[src/rtl/camera_pkg.sv]
// Shared types and constants for the camera frame controller.
package camera_pkg;

  typedef enum logic [1:0] {
    IDLE    = 2'd0,
    EXPOSE  = 2'd1,
    READOUT = 2'd2
  } state_t;

  // Default exposure clamp limits, in ms.
  localparam int EXP_MIN_DEFAULT = 2;
  localparam int EXP_MAX_DEFAULT = 30;

  // Readout step landmarks. Steps 0..2 read row 1, steps 4..6 read row 2,
  // and steps 3 and 7 are idle gaps between rows.
  localparam logic [2:0] ROW1_ADC   = 3'd1;
  localparam logic [2:0] ROW2_START = 3'd4;
  localparam logic [2:0] ROW2_ADC   = 3'd5;
  localparam logic [2:0] LAST_STEP  = 3'd7;

  typedef struct packed {
    logic nre_1;
    logic nre_2;
    logic adc;
  } readout_t;

  // Sensor/ADC pin values for a given readout step.
  function automatic readout_t readout_decode(input logic [2:0] step);
    readout_t r;
    r.nre_1 = 1'b1;
    r.nre_2 = 1'b1;
    r.adc   = (step == ROW1_ADC) || (step == ROW2_ADC);
    if (step < (ROW2_START - 3'd1)) begin
      r.nre_1 = 1'b0;
    end else if ((step >= ROW2_START) && (step < LAST_STEP)) begin
      r.nre_2 = 1'b0;
    end
    return r;
  endfunction

  // Clamp the requested exposure time into [lo, hi].
  function automatic logic [4:0] clamp_exp(input logic [4:0] t, input int lo, input int hi);
    if (int'(t) < lo) return 5'(lo);
    if (int'(t) > hi) return 5'(hi);
    return t;
  endfunction

endpackage

[src/rtl/exposure_timer.sv]
// Millisecond exposure timer: a prescaler divides Clk down to 1 ms ticks and
// ms_cnt counts those ticks. done marks the last Clk cycle of the exposure.
module exposure_timer #(
  parameter int CLK_PER_MS = 1000
) (
  input  logic       Clk,
  input  logic       Reset,
  input  logic       clear,
  input  logic       enable,
  input  logic [4:0] target,
  output logic       done
);

  localparam int PW = (CLK_PER_MS > 1) ? $clog2(CLK_PER_MS) : 1;
  localparam logic [PW-1:0] PRESC_LAST = PW'(CLK_PER_MS - 1);

  logic [PW-1:0] presc;
  logic [4:0]    ms_cnt;
  logic          wrap;

  assign wrap = (presc == PRESC_LAST);
  assign done = enable && wrap && (ms_cnt == (target - 5'd1));

  // Prescaler and millisecond counter; clear has priority over counting.
  always_ff @(posedge Clk or posedge Reset) begin
    if (Reset) begin
      presc  <= '0;
      ms_cnt <= '0;
    end else if (clear) begin
      presc  <= '0;
      ms_cnt <= '0;
    end else if (enable) begin
      if (wrap) begin
        presc  <= '0;
        ms_cnt <= ms_cnt + 5'd1;
      end else begin
        presc <= presc + PW'(1);
      end
    end
  end

endmodule

[src/rtl/exposure_sequencer.sv]
// Frame controller: one frame per Init rising edge, consisting of pixel erase
// (idle), exposure for the clamped time, then an 8-step two-row readout.
//
// Readout handshake: the sensor is read by strobes, not by valid/ready. NRE_x
// low means "row x is driving the column lines"; ADC high for one cycle means
// "sample now" and is only ever issued in the middle cycle of an NRE_x low
// window, so the data is stable a full cycle either side of the sample.
module exposure_sequencer
  import camera_pkg::*;
#(
  parameter int CLK_PER_MS = 1000,
  parameter int EXP_MIN    = EXP_MIN_DEFAULT,
  parameter int EXP_MAX    = EXP_MAX_DEFAULT
) (
  input  logic       Clk,
  input  logic       Reset,
  input  logic       Init,
  input  logic [4:0] Exp_Time,
  output logic       Erase,
  output logic       Expose,
  output logic       NRE_1,
  output logic       NRE_2,
  output logic       ADC,
  output logic       Busy,
  output logic       Frame_Done
);

  state_t     state, state_n;
  logic [2:0] step, step_n;
  logic [4:0] exp_lat, exp_lat_n;
  logic       init_q;
  logic       start;
  logic       timer_done;
  readout_t   ro_n;

  logic erase_n, expose_n, nre_1_n, nre_2_n, adc_n, busy_n, frame_done_n;

  assign start = Init & ~init_q;

  exposure_timer #(
    .CLK_PER_MS(CLK_PER_MS)
  ) u_timer (
    .Clk   (Clk),
    .Reset (Reset),
    .clear (state == IDLE),
    .enable(state == EXPOSE),
    .target(exp_lat),
    .done  (timer_done)
  );

  // Next state and next output values; outputs are registered so each state's
  // pin values appear on the same edge that enters it.
  always_comb begin
    state_n      = state;
    step_n       = step;
    exp_lat_n    = exp_lat;
    erase_n      = 1'b1;
    expose_n     = 1'b0;
    nre_1_n      = 1'b1;
    nre_2_n      = 1'b1;
    adc_n        = 1'b0;
    busy_n       = 1'b0;
    frame_done_n = 1'b0;
    ro_n         = readout_decode(step + 3'd1);
    case (state)
      IDLE: begin
        if (start) begin
          state_n   = EXPOSE;
          exp_lat_n = clamp_exp(Exp_Time, EXP_MIN, EXP_MAX);
          step_n    = 3'd0;
          erase_n   = 1'b0;
          expose_n  = 1'b1;
          busy_n    = 1'b1;
        end
      end
      EXPOSE: begin
        erase_n  = 1'b0;
        busy_n   = 1'b1;
        expose_n = 1'b1;
        if (timer_done) begin
          state_n  = READOUT;
          step_n   = 3'd0;
          expose_n = 1'b0;
          ro_n     = readout_decode(3'd0);
          nre_1_n  = ro_n.nre_1;
          nre_2_n  = ro_n.nre_2;
          adc_n    = ro_n.adc;
        end
      end
      READOUT: begin
        erase_n = 1'b0;
        busy_n  = 1'b1;
        if (step == LAST_STEP) begin
          state_n      = IDLE;
          frame_done_n = 1'b1;
          erase_n      = 1'b1;
          busy_n       = 1'b0;
        end else begin
          step_n  = step + 3'd1;
          nre_1_n = ro_n.nre_1;
          nre_2_n = ro_n.nre_2;
          adc_n   = ro_n.adc;
        end
      end
      default: begin
        state_n = IDLE;
      end
    endcase
  end

  // State, latched exposure, trigger history and output registers.
  always_ff @(posedge Clk or posedge Reset) begin
    if (Reset) begin
      state      <= IDLE;
      step       <= '0;
      exp_lat    <= '0;
      init_q     <= 1'b0;
      Erase      <= 1'b1;
      Expose     <= 1'b0;
      NRE_1      <= 1'b1;
      NRE_2      <= 1'b1;
      ADC        <= 1'b0;
      Busy       <= 1'b0;
      Frame_Done <= 1'b0;
    end else begin
      state      <= state_n;
      step       <= step_n;
      exp_lat    <= exp_lat_n;
      init_q     <= Init;
      Erase      <= erase_n;
      Expose     <= expose_n;
      NRE_1      <= nre_1_n;
      NRE_2      <= nre_2_n;
      ADC        <= adc_n;
      Busy       <= busy_n;
      Frame_Done <= frame_done_n;
    end
  end

endmodule

[config.mk]
export PLATFORM = asap7
export DESIGN_NAME = exposure_sequencer
export DESIGN_NICKNAME = d
export VERILOG_FILES = /design/src/rtl/camera_pkg.sv /design/src/rtl/exposure_timer.sv /design/src/rtl/exposure_sequencer.sv
export SDC_FILE = /design/constraint.sdc
export NUM_CORES = 1
export LEC_CHECK = 0
export ABC_AREA = 1
export BUFFER_PORTS_ARGS = -buffer_cell BUFx2_ASAP7_75t_R
export CORE_ASPECT_RATIO = 0.6
export CORE_MARGIN = 1
export CORE_UTILIZATION = 40
export CORNER = TC
export DETAILED_ROUTE_END_ITERATION = 8
export RECOVER_POWER = 25
export SYNTH_ARGS = -nofsm -noshare
export SYNTH_HDL_FRONTEND = slang
export SYNTH_SLANG_ARGS = --single-unit
[constraint.sdc]
# times in ps, capacitances in fF
create_clock -name Clk -period 320 [get_ports Clk]
set_clock_uncertainty 15 [all_clocks]
set_input_delay 80 -clock Clk [delete_from_list [all_inputs] [get_ports Clk]]
set_output_delay 80 -clock Clk [all_outputs]
set_load 1 [all_outputs]
[asap7_excerpts/config.mk]
# Excerpt of asap7/config.mk
# The design's config.mk overrides what is set with ?=.
export DONT_USE_CELLS          = *x1p*_ASAP7* *xp*_ASAP7*
export DONT_USE_CELLS          += SDF* ICG*
export PLACE_DENSITY ?= 0.60
export MIN_ROUTING_LAYER       ?= M2
export MIN_CLK_ROUTING_LAYER   ?= M4
export MAX_ROUTING_LAYER       ?= M7
[asap7_excerpts/tech.lef]
# Excerpt of asap7/lef/asap7_tech_1x_201209.lef
LAYER M1
  TYPE ROUTING ;
  DIRECTION VERTICAL ;
  PITCH 0.036 ;
  WIDTH 0.018 ;
END M1
LAYER M2
  TYPE ROUTING ;
  DIRECTION HORIZONTAL ;
  WIDTH 0.018 ;
  PITCH 0.045 0.036 ;
END M2
LAYER M3
  TYPE ROUTING ;
  DIRECTION VERTICAL ;
  PITCH 0.036 ;
  WIDTH 0.018 ;
END M3
LAYER M4
  TYPE ROUTING ;
  DIRECTION HORIZONTAL ;
  PITCH 0.048 ;
  WIDTH 0.024 ;
END M4
LAYER M5
  TYPE ROUTING ;
  DIRECTION VERTICAL ;
  PITCH 0.048 ;
  WIDTH 0.024 ;
END M5
LAYER M6
  TYPE ROUTING ;
  DIRECTION HORIZONTAL ;
  PITCH 0.064 ;
  WIDTH 0.032 ;
END M6
LAYER M7
  TYPE ROUTING ;
  DIRECTION VERTICAL ;
  PITCH 0.064 ;
  WIDTH 0.032 ;
  TYPE ROUTING ;
  DIRECTION VERTICAL ;
END M7
# Excerpt of asap7/lef/asap7sc7p5t_28_R_1x_220121a.lef
SITE asap7sc7p5t
  CLASS CORE ;
  SIZE 0.054 BY 0.270 ;
END asap7sc7p5t
[asap7_excerpts/setRC.tcl]
# Excerpt of asap7/setRC.tcl
# kohm/um and fF/um, for estimates until the routed wires are extracted.
set_layer_rc -layer M2 -resistance 4.62311E-02 -capacitance 1.84542E-01
set_layer_rc -layer M3 -resistance 3.63251E-02 -capacitance 1.53955E-01
set_layer_rc -layer M4 -resistance 2.03083E-02 -capacitance 1.89434E-01
set_layer_rc -layer M5 -resistance 1.93005E-02 -capacitance 1.71593E-01
set_layer_rc -layer M6 -resistance 1.18619E-02 -capacitance 1.76146E-01
set_layer_rc -layer M7 -resistance 1.25311E-02 -capacitance 1.47030E-01
set_wire_rc -signal -resistance 3.23151E-02 -capacitance 1.73323E-01
set_wire_rc -clock -resistance 5.13971E-02 -capacitance 1.44549E-01
[asap7_excerpts/cells.lib]
/* Excerpt of the cell library that the flow read, with its values unchanged. It holds, for a
   selection of cell families, the type with the most instances after synthesis of run 1. Some cells
   of the worst setup path after layout of run 1 are included. Some of that path's arcs have their
   delay table, in full. Units and nominal conditions, the same in each file, are given once. Other
   cells, attributes and tables are omitted. */
/* asap7/lib/NLDM/asap7sc7p5t_AO_RVT_TT_nldm_211120.lib.gz */
library (asap7sc7p5t_AO_RVT_TT_nldm_211120) {
  delay_model : table_lookup;
  capacitive_load_unit (1,ff);
  leakage_power_unit : "1pW";
  time_unit : "1ps";
  voltage_unit : "1V";
  nom_temperature : 25;
  nom_voltage : 0.7;
  operating_conditions (PVT_0P7V_25C) {
    process : 1;
    temperature : 25;
    voltage : 0.7;
  }
  cell (AO21x1_ASAP7_75t_R) {
    area : 0.08748;
    leakage_power () {
      value : 121.333;
    }
    pin (Y) {
      direction : output;
      function : "(A1 * A2) + (B)";
    }
    pin (A1) {
      direction : input;
      capacitance : 0.556025;
    }
    pin (A2) {
      direction : input;
      capacitance : 0.57002;
    }
    pin (B) {
      direction : input;
      capacitance : 0.570737;
    }
  }
}
/* asap7/lib/NLDM/asap7sc7p5t_INVBUF_RVT_TT_nldm_220122.lib.gz */
library (asap7sc7p5t_INVBUF_RVT_TT_nldm_211120) {
  cell (INVx1_ASAP7_75t_R) {
    area : 0.04374;
    leakage_power () {
      value : 51.1588;
    }
    pin (Y) {
      direction : output;
      function : "!A";
    }
    pin (A) {
      direction : input;
      capacitance : 0.619928;
    }
  }
}
/* asap7/lib/NLDM/asap7sc7p5t_SEQ_RVT_TT_nldm_220123.lib */
library (asap7sc7p5t_SEQ_RVT_TT_nldm_220123) {
  lu_table_template (delay_template_7x7) {
    variable_1 : input_net_transition;
    variable_2 : total_output_net_capacitance;
  }
  cell (DFFASRHQNx1_ASAP7_75t_R) {
    area : 0.37908;
    leakage_power () {
      value : 288.555;
    }
    pin (QN) {
      direction : output;
      function : "IQN";
      timing () {
        related_pin : "CLK";
        timing_sense : non_unate;
        timing_type : rising_edge;
        cell_rise (delay_template_7x7) {
          index_1 ("5, 10, 20, 40, 80, 160, 320");
          index_2 ("0.72, 1.44, 2.88, 5.76, 11.52, 23.04, 46.08");
          values ( \
            "51.286, 56.4726, 65.0016, 79.1087, 103.387, 149.391, 240.437", \
            "53.0107, 58.1956, 66.7304, 80.8384, 105.117, 151.12, 242.151", \
            "56.3661, 61.5683, 70.0939, 84.197, 108.496, 154.343, 245.679", \
            "61.9452, 67.1315, 75.668, 89.7751, 114.05, 160.054, 251.087", \
            "69.8395, 75.034, 83.5705, 97.6775, 121.97, 167.944, 259.157", \
            "80.5917, 85.7686, 94.3048, 108.414, 132.658, 178.637, 269.669", \
            "94.6007, 99.7828, 108.309, 122.414, 146.703, 192.672, 283.54" \
          );
        }
      }
    }
    pin (CLK) {
      direction : input;
      capacitance : 0.462899;
    }
    pin (D) {
      direction : input;
      capacitance : 0.561679;
    }
    pin (RESETN) {
      direction : input;
      capacitance : 0.73979;
    }
    pin (SETN) {
      direction : input;
      capacitance : 1.07945;
    }
    ff (IQN,IQNN) {
      clear : "!SETN";
      clocked_on : "CLK";
      next_state : "!D";
      preset : "!RESETN";
    }
  }
}
/* asap7/lib/NLDM/asap7sc7p5t_SIMPLE_RVT_TT_nldm_211120.lib.gz */
library (asap7sc7p5t_SIMPLE_RVT_TT_nldm_211120) {
  lu_table_template (delay_template_7x7_x1) {
    variable_1 : input_net_transition;
    variable_2 : total_output_net_capacitance;
  }
  cell (NAND2x1_ASAP7_75t_R) {
    area : 0.08748;
    leakage_power () {
      value : 91.2355;
    }
    pin (Y) {
      direction : output;
      function : "(!A) + (!B)";
    }
    pin (A) {
      direction : input;
      capacitance : 0.990183;
    }
    pin (B) {
      direction : input;
      capacitance : 0.990331;
    }
  }
  cell (NOR2x1_ASAP7_75t_R) {
    area : 0.08748;
    leakage_power () {
      value : 82.0628;
    }
    pin (Y) {
      direction : output;
      function : "(!A * !B)";
    }
    pin (A) {
      direction : input;
      capacitance : 1.00136;
    }
    pin (B) {
      direction : input;
      capacitance : 1.01718;
    }
  }
  cell (NOR2x2_ASAP7_75t_R) {
    area : 0.1458;
    pin (Y) {
      direction : output;
      function : "(!A * !B)";
      timing () {
        related_pin : "B";
        timing_sense : negative_unate;
        timing_type : combinational;
        cell_fall (delay_template_7x7_x1) {
          index_1 ("5, 10, 20, 40, 80, 160, 320");
          index_2 ("1.44, 2.88, 5.76, 11.52, 23.04, 46.08, 92.16");
          values ( \
            "7.57852, 10.0167, 14.8267, 24.2517, 43.0262, 80.4816, 155.398", \
            "9.17407, 11.6296, 16.5004, 25.9813, 44.7766, 82.1907, 157.094", \
            "11.8038, 14.945, 20.0166, 29.4381, 48.2054, 85.619, 160.568", \
            "15.4181, 19.7415, 26.3428, 36.6075, 55.2911, 92.6431, 167.442", \
            "20.3562, 26.1443, 35.2838, 48.8873, 69.9344, 107.437, 181.927", \
            "27.1927, 35.0518, 47.4939, 66.1956, 94.2054, 136.107, 210.979", \
            "36.7279, 47.3142, 63.9741, 89.743, 127.333, 184.934, 269.099" \
          );
        }
      }
    }
    pin (A) {
      direction : input;
      capacitance : 1.93079;
    }
    pin (B) {
      direction : input;
      capacitance : 2.05083;
    }
  }
}
## After elaboration in Yosys (flattened, before gate mapping)

Cells that the tools add are included.

| storage, ports and cells | value |
|---|---|
| flip-flop bits (word level) | 33 |
| logic and storage cells | 90 |

| cells by class | value |
|---|---|
| $add $sub $neg | 4 |
| magnitude comparators | 5 |
| eq/ne operators | 11 |
| mux-type cells | 43 |
| bitwise gates (word level) | 2 |
| reduce and logical (&&, ||, !) cells | 12 |

Operators with widths:

| kind | number |
|---|---|
| 5-bit two-way mux | 7 |
| 10-bit two-way mux | 3 |
| 1-bit two-way mux | 21 |
| 10-bit by 1-bit adder with 10-bit output, second input constant | 1 |
| 10-bit == test, second input constant | 1 |
| 3-bit two-way mux | 3 |
| 3-bit one-hot mux with 3 select lines | 1 |
| 2-bit != test, second input constant | 4 |
| 3-bit == test, second input constant | 2 |
| 2-bit two-way mux | 3 |
| 1-bit one-hot mux with 3 select lines | 2 |
| 2-bit one-hot mux with 3 select lines | 1 |
| 5-bit by 1-bit adder with 5-bit output, second input constant | 1 |
| 5-bit == test | 1 |
| 5-bit > comparator, second input constant | 1 |
| 5-bit by 2-bit less-than comparator with 1-bit output, second input constant | 1 |
| 5-bit by 1-bit subtractor with 5-bit output, second input constant | 1 |
| 1-bit one-hot mux with 2 select lines | 2 |
| 2-bit AND reduction | 2 |
| 4-bit AND reduction | 1 |
| 2-bit nonzero test | 2 |
| 3-bit by 1-bit adder with 3-bit output, second input constant | 1 |
| 3-bit by 1-bit == test with 1-bit output, second input constant | 1 |
| 3-bit >= comparator, second input constant | 1 |
| 11 further kinds | 13 |

## Longest topological paths before layout

Gate-level depths: netlist of run 1.

| logic depth | value |
|---|---|
| depth after elaboration | 9 |
| depth in mapped cells | 9 |

## Hierarchy

From an unflattened synthesis of run 1, not the netlist that was laid out.

| second synthesis, totals | value |
|---|---|
| cell total of the unflattened synthesis | 239 |
| area, all modules | 31.405 sq um |

By module, submodules not included:

| module | instances | cells an instance | area an instance (sq um) | sequential area each (sq um) |
|---|---|---|---|---|
| exposure_timer | 1 | 141 | 17.963 | 5.686 |
| exposure_sequencer | 1 | 98 | 13.443 | 6.823 |

## Worst setup path after synthesis of run 1

OpenSTA, ideal clock, no wires.

| timing | value |
|---|---|
| path type | register to register |
| from | register u_timer.presc[0] |
| to | register u_timer.presc[9] |
| library setup time | 18.9 ps |
| data arrival time | 244.5 ps |
| data required time | 286.1 ps |
| slack | 41.6 ps |
| cell stages (with the launch flop) | 10 |
| period minus slack after synthesis | 278.4 ps |
| cells stage by stage | DFFASRHQNx1 > NOR2x2 > NAND2x2 > NOR2x2 > NAND2x2 > NOR2x2 > NAND2x2 > NOR2x2 > AO21x2 > NOR2x2 |

| between the ends | value |
|---|---|
| longest elaborated chain between the ends | 4 |
| elaborated cells on any way between the ends | 5 |

Ends and longest elaborated chain:

| what | line | RTL |
|---|---|---|
| from (decl) | exposure_timer.sv:17 | `logic [PW-1:0] presc;` |
| from (signal assigned) | exposure_timer.sv:37 | `presc <= presc + PW'(1);` |
| 10-bit by 1-bit adder with 10-bit output or 10-bit == test (tied branches) | exposure_timer.sv:37, exposure_timer.sv:21 |  |
| 10-bit two-way mux * | exposure_timer.sv:33 | `if (wrap) begin` |
| 10-bit two-way mux * | exposure_timer.sv:32 | `end else if (enable) begin` |
| 10-bit two-way mux * | exposure_timer.sv:29 | `end else if (clear) begin` |

Mark *: on every way between the ends. The rest lies on a longest branch, timed or not. The select of a mux whose other input is x is not followed.
A chain may end at the register's enable or synchronous reset.

## Worst setup path after layout of run 1

Same ends and word-level chain as after synthesis.

## Cells and area after synthesis of run 1, for the excerpt's cell types

Cells by type:

| library cell | number | area (sq um) |
|---|---|---|
| INVx1 | 36 | 1.575 |
| DFFASRHQNx1 | 33 | 12.510 |
| NOR2x1 | 20 | 1.750 |
| AO21x1 | 18 | 1.575 |
| NAND2x1 | 14 | 1.225 |
| NOR2x2 | 8 | 1.166 |
| types not in the excerpt (30) | 71 | 8.661 |
| all cells | 200 | 28.460 |

## Slew, load and delay along the final worst setup path of run 1

With extracted wires. A load is pins plus wire; the timer also models wire resistance, so a delay can differ from the table's value at that load.

| start of the path | value |
|---|---|
| path type | register to register |
| clock arrival at the launching flip-flop | 53.6 ps |

Arc by arc:

| library cell | arc | transitions | input wire delay (ps) | input transition (ps) | fanout | load capacitance (fF) | arc delay (ps) |
|---|---|---|---|---|---|---|---|
| DFFASRHQNx1 | CLK->QN | rise->rise | 0.0 | 20.9 | 4 | 4.33 | 77.3 |
| NOR2x2 | A->Y | rise->fall | 0.2 | 53.2 | 2 | 2.68 | 23.7 |
| NAND2x2 | B->Y | fall->rise | 0.2 | 23.8 | 4 | 5.61 | 23.7 |
| NOR2x2 | B->Y | rise->fall | 0.5 | 32.2 | 3 | 3.70 | 19.4 |
| NAND2x2 | B->Y | fall->rise | 0.4 | 26.0 | 3 | 3.81 | 20.6 |
| NOR2x2 | B->Y | rise->fall | 0.3 | 24.4 | 2 | 3.10 | 16.3 |
| NAND2x2 | B->Y | fall->rise | 0.2 | 25.6 | 5 | 5.61 | 24.3 |
| NOR2x2 | B->Y | rise->fall | 0.3 | 33.0 | 2 | 1.74 | 14.9 |
| AO21x2 | A1->Y | fall->fall | 0.1 | 16.1 | 1 | 2.18 | 29.4 |
| NOR2x2 | B->Y | fall->rise | 0.2 | 14.4 | 1 | 0.62 | 9.2 |

| at the end point | value |
|---|---|
| data arrival time | 314.8 ps |
| data required time | 345.2 ps |
| slack | 30.4 ps |

==> results by group, run 1 <==
Power
  • Leakage power total: 23.1 nW
  • Int Power: 0.226 mW
  • Sw frac: 38.2%
  • VDD IR max: 6.48 mV
  • Sequential Power Share: 39.2%
  • Pwr dens: 11100 mW/mm^2
  • Gate power share: 33.7%
  • Clk pwr share: 27.1%
  • Switching power: 0.140 mW

Worst setup path
  • CP peak stage delay: 77 ps
  • CP max stage cell: DFFASRHQNx1
  • WS Path Type: reg -> reg
  • CP Cell Sequence: NOR2x2 -> NAND2x2 -> NOR2x2 -> NAND2x2 -> NOR2x2 -> NAND2x2 -> NOR2x2 -> AO21x2 -> NOR2x2
  • Critical path required time: 345 ps
  • CP Capture Type: flop
  • Worst path most repeated cell: NOR2x2
  • Worst Path Arrival: 315 ps
  • Largest fanout on the critical path: 5
  • CP Launch Type: flop

Clocking
  • CTS tree: done
  • Clock Path Buffers: 2
  • Post_cts resized: 0
  • Post-CTS Hold Buffers: 0
  • Root Driver: BUFx4
  • H-tree level count: 2
  • Setup Buffers After CTS: 0
  • Skew-Pair Late Insertion Delay: 55 ps
  • # clock sinks: 33
  • Cts bufs inserted: 5
  • Clock slew at reported path FFs: 22 ps

Drt
  • Routed via count: 1694
  • Avg WL per Cell: 1.39 um
  • Starting DRT DRC Count: 22
  • Post-Route WL: 418 um
  • Post-DRT Antenna Nets: 0
  • Residual DRC count: 0
  • Drt pass-1 iters: 2
  • DR vias/cell: 5.65

Synth
  • Synth Flop Type: DFFASRHQNx1
  • Flops & latches, synth: 33
  • Mapped Area: 28.5 um^2
  • Syn. warnings: 1
  • Area share of the largest cell type after synthesis: 44.0%
  • Count of different cell masters after synthesis: 36
  • Ys async rst share: 100%
  • Syn Inst Count: 200
  • Seq/Total Area, Yosys: 44.0%
  • Syn avg cell area: 0.142 um^2
  • Cell taking the most area after synthesis: DFFASRHQNx1
  • Synth area leaders: DFFASRHQNx1 44%, NOR2x1 6.1%, AO21x1 5.5%

Timing
  • Setup slack after layout: 30.4 ps
  • Fmax: 3450 MHz
  • TNS Setup: 0 ps
  • Fin. Hold Viols: 0
  • Worst Max-Slew Pin Slew: 141 ps
  • RSZ-0062 raised after global routing: no
  • Final period utilization: 90.5%
  • Final setup vio count: 0
  • Fin crit period: 290 ps
  • Rel. slew slack: 55.8%
  • Number of max-slew violations in the final report: 0

Floorplanning
  • Die ar.: 110 um^2
  • Chip Height: 8.53 um
  • Die W: 12.9 um
  • IO Pins: 15
  • Starting density of the core: 42.2%
  • Core box area: 67.4 um^2
  • Site Rows: 23

Finish
  • Ratio of cells with drive above 1 in the final layout: 25.6%
  • Most common cell after layout, fill and taps aside: INVx1
  • Fill count: 348
  • Area growth syn-to-layout: 15.9%
  • Final #Nets: 261
  • Antenna diodes: 0
  • Commonest cells after routing, fill and taps aside: 36 x INVx1, 33 x DFFASRHQNx1, 33 x TIEHIx1, 20 x NOR2x1, 18 x AO21x1

Job
  • MaxCap Viol Count: 0

Global routing
  • Largest net degree at the start of global routing: 17
  • GR Overflow Total: 0
  • First-pass GRT wire length: 725 um
  • Number of global-route vias before repair: 1570
  • Overall Global Routing Usage: 5.34%

Outcome
  • Status: completed

Placement
  • Final GP Congestion: 0.492
  • Setup WS pre-CTS: 31.6 ps
  • PortBufs: 14
  • Post-DP HPWL: 336 um

Min path
  • Worst Hold Class: in -> reg
## cell type report
type	count	area, um^2	area share, %
clock buffer	7	0.919	2.78
sequential	33	12.5	37.9
tie	33	1.44	4.37
timing repair buffer	18	1.36	4.11
multi-input combinational	120	13.3	40.4
inverter	42	2.01	6.10
clock inverter	1	0.0875	0.265
tap	46	1.34	4.07
## cell families (layout without fill, tap and decap cells)
family | Yosys count | in the layout | share of synthesized area, %
buf+inv | 46 | 68 | 9.07
simple gates | 69 | 69 | 27.3
flops | 33 | 33 | 44.0
xor+xnor | 3 | 3 | 1.69
other cells | 1 | 33 | 0.154
compound gates | 48 | 48 | 17.9
## cells in the mapped netlist (3+ instances only)
master       number
NAND2x2           6
OR3x1             3
NOR2x2            8
DFFASRHQNx1      33
AND2x2            3
AND3x1            6
NOR2x1           20
NAND2x1          14
OAI21x1          13
OA21x2            6
AOI21x1           5
AO21x1           18
INVx1            36
## flip-flops by register name, indices dropped and copies added (netlist names)
name / count
step: 3
Busy: 1
NRE_1: 1
exp_lat: 5
ADC: 1
Erase: 1
init_q: 1
NRE_2: 1
u_timer.ms_cnt: 5
state: 2
Frame_Done: 1
Expose: 1
u_timer.presc: 10
## critical path, delay by kind of cell, from the launching register on
| family | cells | cell delay, ps |
|---|---|---|
| AO/OA/AOI/OAI | 1 | 29 |
| AND/OR/NAND/NOR | 8 | 152 |
| flip-flops | 1 | 77 |
## through the flow
stage | util [%] | instances | hold WS [ps] | power (mW) | instance area, um^2
after floorplan | - | 232 | 42.7 | 0.258 | 29.9
final | 49.0 | 300 | 14.0 | 0.366 | 33.0
after global routing | 49.0 | 300 | 10.7 | 0.380 | 33.0
after CTS | 49.0 | 300 | 12.0 | 0.369 | 33.0
after global placement | 47.5 | 292 | 45.2 | 0.270 | 32.0
after detailed placement | 47.5 | 292 | 45.1 | 0.270 | 32.0
## routing by layer
metal  GRT usage [%]  routed length, um  up-vias  part of all wire, %
M1                 -                  -      695                    -
M2              13.5                199      932                   48
M3              9.00                180       58                   43
M4              2.25                 32        9                  7.7
M5              1.52                  6        0                  1.4
M6                 0                  0        0                    0
M7                 0                  0        -                    0
## power by group through the flow
stage	registers (mW)	clock network (mW)	logic, mW
floorplan	0.142	0	0.116
finish	0.143	0.0992	0.123
global route	0.145	0.105	0.130
detailed placement	0.146	0	0.124
CTS	0.143	0.102	0.124
global placement	0.146	0	0.124
## path summary, 6_finish.rpt
check	from	end	slack, ps	cells past startpoint
worst max-delay path	u_timer.presc[0]	u_timer.presc[9]	30	9
worst min-delay path	Init	init_q	14	1
worst max register to register	u_timer.presc[0]	u_timer.presc[9]	30	9
worst min register to register	step[2]	step[2]	45	1
max in group asynchronous	Reset	state[1]	164	3
min in group asynchronous	Reset	Busy	39	2
No activity file was read; power rests on OpenSTA's default activity.
==> run 2: changes to the inputs <==
--- a/config.mk
+++ b/config.mk
@@ -14,3 +14,5 @@
 export DETAILED_ROUTE_END_ITERATION = 8
+export GPL_TIMING_DRIVEN = 0
 export RECOVER_POWER = 25
+export SETUP_SLACK_MARGIN = 40.0
 export SYNTH_ARGS = -nofsm -noshare
--- a/constraint.sdc
+++ b/constraint.sdc
@@ -5,2 +5,2 @@
 set_output_delay 80 -clock Clk [all_outputs]
-set_load 1 [all_outputs]
+set_load 2 [all_outputs]
==> run 2 against run 1 <==
Effect of this change:
- first-iteration DRC count is 14% lower
- clock-buffer cell count is 1 higher
- register-to-register slack better by 17 ps
- critical endpoint unchanged
- non-clock buffer count is 13 higher
- largest cell class unchanged
==> results by group, run 2 (synthesized netlist as in run 1, its figures left out) <==
Floorplanning
  • Starting density of the core: 42.2%
  • Core box area: 67.4 um^2
  • Chip Height: 8.53 um
  • IO Pins: 15
  • Die ar.: 110 um^2
  • Site Rows: 23
  • Die W: 12.9 um

Clocking
  • Clock Path Buffers: 2
  • Skew-Pair Late Insertion Delay: 54 ps
  • Root Driver: BUFx4
  • Clock slew at reported path FFs: 21 ps
  • CTS tree: done
  • Post_cts resized: 0
  • H-tree level count: 2
  • Post-CTS Hold Buffers: 0
  • Cts bufs inserted: 5
  • # clock sinks: 33

Drt
  • Residual DRC count: 0
  • Post-DRT Antenna Nets: 0
  • DR vias/cell: 5.81
  • Routed via count: 1819
  • Starting DRT DRC Count: 19
  • Drt pass-1 iters: 2
  • Avg WL per Cell: 1.38 um
  • Post-Route WL: 431 um

Timing
  • Worst Max-Slew Pin Slew: 65.6 ps
  • RSZ-0062 raised after global routing: yes
  • TNS Setup: 0 ps
  • Fin. Hold Viols: 0
  • Rel. slew slack: 79.5%
  • Fin crit period: 272 ps
  • Final setup vio count: 0
  • Final period utilization: 85.1%
  • Fmax: 3670 MHz
  • Number of max-slew violations in the final report: 0
  • Hold slack: 13.6 ps

Outcome
  • Status: completed

Min path
  • Hold Path Cell Cnt: 1
  • Worst Hold Path EP: init_q
  • Worst Hold Class: in -> reg
  • Hold Crit Start: Init

Global routing
  • First-pass GRT wire length: 742 um
  • Number of global-route vias before repair: 1632
  • Overall Global Routing Usage: 5.41%
  • GR Overflow Total: 0
  • Largest net degree at the start of global routing: 34

Placement
  • PortBufs: 14
  • Placed inst area: 32.2 um^2
  • Final GP Congestion: 0.489
  • Post-DP HPWL: 328 um

Power
  • Leakage power total: 26.6 nW
  • VDD IR max: 5.82 mV
  • Pwr dens: 11100 mW/mm^2

Worst setup path
  • Worst Path Arrival: 297 ps
  • R2R depth: 9
  • CP Capture Type: flop
  • CP Launch Type: flop
  • WS Path Type: reg -> reg
  • Largest fanout on the critical path: 4
  • Critical path required time: 344 ps
  • Reg-to-reg slack, setup: 48 ps
  • R2R Path End: u_timer.presc[9]
  • FF-to-FF Start: u_timer.presc[1]

Finish
  • Final Instance Area: 34.6 um^2
  • Area growth syn-to-layout: 21.7%
  • Max reg flops: 10
  • Most common cell after layout, fill and taps aside: INVx1
  • Antenna diodes: 0
  • Ratio of cells with drive above 1 in the final layout: 29.2%
  • Final #Nets: 274
  • Commonest cells after routing, fill and taps aside: 36 x INVx1, 33 x DFFASRHQNx1, 33 x TIEHIx1, 20 x NOR2x1, 18 x AO21x1
  • Biggest register: u_timer.presc
  • Largest regs: u_timer.presc x10, exp_lat x5, u_timer.ms_cnt x5

Job
  • MaxCap Viol Count: 0
run 2: worst max-delay path by stage:
stage	from	to	slack, ps	cells past startpoint
finish	u_timer.presc[1]	u_timer.presc[9]	48	9
global route	u_timer.presc[3]	step[1]	39	9
CTS	u_timer.presc[1]	u_timer.presc[9]	41	9
detailed placement	state[0]	step[2]	26	7
global placement	state[0]	step[2]	26	7
floorplan	u_timer.presc[0]	u_timer.presc[9]	42	9
run 2: what timing repair did:
item,CTS,global route
pin swaps,1,2
setup buffers,5,6
endpoints found under the setup margin,10,12
run 2: cell type report:
class	count	area [um^2]
plain buffers	4	0.569
tie cells	33	1.44
well taps	46	1.34
repair buffers	27	2.38
inverters	42	2.01
flip-flops and latches	33	12.5
clock buffers	8	1.06
multi-input cells	120	13.3
fillers	373	32.8
run 2: metal layers:
metal | track usage, % | share of wire, % | wire, um
M7 | 0 | 0 | 0
M4 | 2.21 | 7.7 | 33
M6 | 0 | 0 | 0
M5 | 1.40 | 1.9 | 8
M2 | 13.8 | 48 | 205
M3 | 9.18 | 42 | 183
run 2: where the power goes:
part           internal, mW  switching [mW]
Combinational        0.0656          0.0837
Sequential            0.117          0.0169
Clock                0.0620          0.0408
Total                 0.245           0.141
run 2: worst max-delay path, stage by stage (launching register included):
cell and delay, ps:
DFFASRHQNx1 71, NOR2x2 19, NAND2x2 23, NOR2x2 20
NAND2x2 19, NOR2x2 16, NAND2x2 21, NOR2x2 13
AO21x2 29, NOR2x2 9
run 2: per-stage QoR:
stage	setup WS (ps)	power (mW)	cells	util, %
finish	47.6	0.386	313	51.4
global route	39.4	0.402	313	51.4
floorplan	41.6	0.259	232	-
global placement	26.2	0.273	292	47.8
detailed placement	25.5	0.273	292	47.8
CTS	40.9	0.383	305	50.1
==> run 3: changes to the inputs <==
Settings changed: CORE_MARGIN 1 to 2.5, CORE_UTILIZATION 40 to 55, PLACE_DENSITY from default to 0.75.
==> run 3 against run 2 <==
Effect of this change:
- cell count up 1.3%
- via count up 3.6%
- die area up 37%
- sequential share of layout area down 0.23 points
- register-to-register slack worse by 3 ps
- largest cell class unchanged
==> results by group, run 3 (synthesized netlist as in run 1, its figures left out) <==
Finish
  • Commonest cells after routing, fill and taps aside: 36 x INVx1, 33 x DFFASRHQNx1, 33 x TIEHIx1, 26 x BUFx3, 21 x BUFx2
  • Largest regs: u_timer.presc x10, exp_lat x5, u_timer.ms_cnt x5
  • Area growth syn-to-layout: 22.5%
  • Ratio of cells with drive above 1 in the final layout: 32.3%
  • Max reg flops: 10
  • Final Instance Area: 34.9 um^2
  • Biggest register: u_timer.presc
  • Antenna diodes: 0
  • Final #Nets: 286
  • Most common cell after layout, fill and taps aside: INVx1

Placement
  • PortBufs: 14
  • Placed inst area: 32.0 um^2
  • Setup WS pre-CTS: 27.6 ps
  • Final GP Congestion: 0.523
  • Post-DP HPWL: 344 um

Drt
  • Top layer in use: M5
  • M2 Wirelength: 213 um
  • Residual DRC count: 0
  • DR vias/cell: 5.95
  • Routed wl M4: 36 um
  • Post-Route WL: 475 um
  • Routed via count: 1885
  • Starting DRT DRC Count: 7
  • Post-DRT Antenna Nets: 0
  • Drt pass-1 iters: 2
  • WL M3: 216 um
  • Avg WL per Cell: 1.50 um

Timing
  • Hold slack: 15.0 ps
  • Rel. slew slack: 8.06%
  • TNS Setup: 0 ps
  • Fin. Hold Viols: 0
  • Fin crit period: 275 ps
  • RSZ-0062 raised after global routing: yes
  • Setup slack after layout: 45.0 ps
  • Final period utilization: 85.9%
  • Fmax: 3640 MHz
  • Final setup vio count: 0
  • Number of max-slew violations in the final report: 0
  • Worst Max-Slew Pin Slew: 294 ps

Worst setup path
  • R2R depth: 9
  • WS Path Type: reg -> reg
  • Setup crit start: u_timer.presc[0]
  • CP max stage cell: DFFASRHQNx1
  • CP peak stage delay: 73 ps
  • Largest fanout on the critical path: 4
  • Reg-to-reg slack, setup: 45 ps
  • CP Capture Type: flop
  • FF-to-FF Start: u_timer.presc[0]
  • Worst path most repeated cell: NOR2x2
  • CP Capture Point: u_timer.presc[9]
  • Critical path required time: 344 ps
  • CP Launch Type: flop
  • R2R Path End: u_timer.presc[9]
  • CP Cell Sequence: NOR2x2 -> NAND2x2 -> NOR2x2 -> NAND2x2 -> NOR2x2 -> NAND2x2 -> NOR2x2 -> AO21x2 -> NOR2x2
  • Worst Path Arrival: 299 ps

Global routing
  • Number of global-route vias before repair: 1681
  • Overall Global Routing Usage: 3.82%
  • First-pass GRT wire length: 763 um
  • GR Overflow Total: 0
  • Largest net degree at the start of global routing: 34

Power
  • Leakage power total: 27.5 nW
  • VDD IR max: 4.52 mV
  • Pwr dens: 10500 mW/mm^2

Clocking
  • Clock slew at reported path FFs: 32 ps
  • Skew-Pair Late Insertion Delay: 51 ps
  • H-tree level count: 2
  • Clock Path Buffers: 2
  • Post-CTS Hold Buffers: 0
  • Cts bufs inserted: 5
  • # clock sinks: 33
  • Post_cts resized: 0
  • CTS tree: done
  • Root Driver: BUFx2

Min path
  • Worst Hold Class: in -> reg

Floorplanning
  • Die ar.: 151 um^2
  • Core box area: 47.4 um^2
  • Site Rows: 19
  • Die W: 14.3 um
  • Starting density of the core: 60.1%
  • Chip Height: 10.6 um
  • IO Pins: 15

Outcome
  • Status: completed

Job
  • MaxCap Viol Count: 0
run 3: cell count changes in the layout (fill, tap and decap cells not counted):
cell / before / now
BUFx3: 10 / 26
BUFx10: 2 / 0
BUFx6f: 3 / 1
BUFx4: 5 / 0
BUFx8: 2 / 1
INVx3: 2 / 3
BUFx2: 16 / 21
run 3: area by class of cell:
type                    count  area (um^2)
plain buffers               4        0.569
clock buffers               7        0.612
clock inverters             1       0.0729
fillers                   264         12.5
inverters                  42         2.01
multi-input cells         120         13.3
flip-flops and latches     33         12.5
well taps                  38         1.11
tie cells                  33         1.44
repair buffers             39         3.21
run 3: worst min-delay path by stage:
stage / end / from / slack [ps] / depth (start not counted)
6_report: init_q / Init / 15 / 1
3_3_place_gp: step[2] / step[2] / 45 / 1
3_5_place_dp: step[2] / step[2] / 45 / 1
5_1_grt: init_q / Init / 11 / 1
4_1_cts: init_q / Init / 13 / 1
2_1_floorplan: step[2] / step[2] / 43 / 1
run 3: repair_timing:
| item | CTS | global route |
|---|---|---|
| setup endpoints to repair | 10 | 13 |
| setup buffers | 10 | 15 |
| gates cloned | 0 | 0 |
| pin swaps | 2 | 5 |
| endpoints found under the hold margin | 0 | 0 |
run 3: power breakdown:
group | leakage (nW) | internal, mW | switching [mW]
clock network | 0.725 | 0.0306 | 0.0409
logic | 21.5 | 0.0732 | 0.0854
registers | 5.30 | 0.117 | 0.0181
total | 27.5 | 0.221 | 0.144
run 3: layer usage:
layer	up-vias	track usage, %
M7	-	0
M2	1061	9.07
M5	0	0.868
M1	745	-
M6	0	0
M4	11	1.66
M3	68	6.98
run 3: metrics by stage:
| stage | power (mW) | util, % | cells |
|---|---|---|---|
| 3_5_place_dp | 0.273 | 67.5 | 284 |
| 6_report | 0.365 | 73.6 | 317 |
| 3_3_place_gp | 0.272 | 67.5 | 284 |
| 2_1_floorplan | 0.259 | - | 232 |
| 4_1_cts | 0.352 | 70.8 | 302 |
| 5_1_grt | 0.379 | 73.6 | 317 |
run 3: worst max-delay path, delay by kind of cell, from the launching register on:
family / cells / cell delay [ps]
compound gates: 1 / 29
flops: 1 / 73
simple gates: 8 / 143
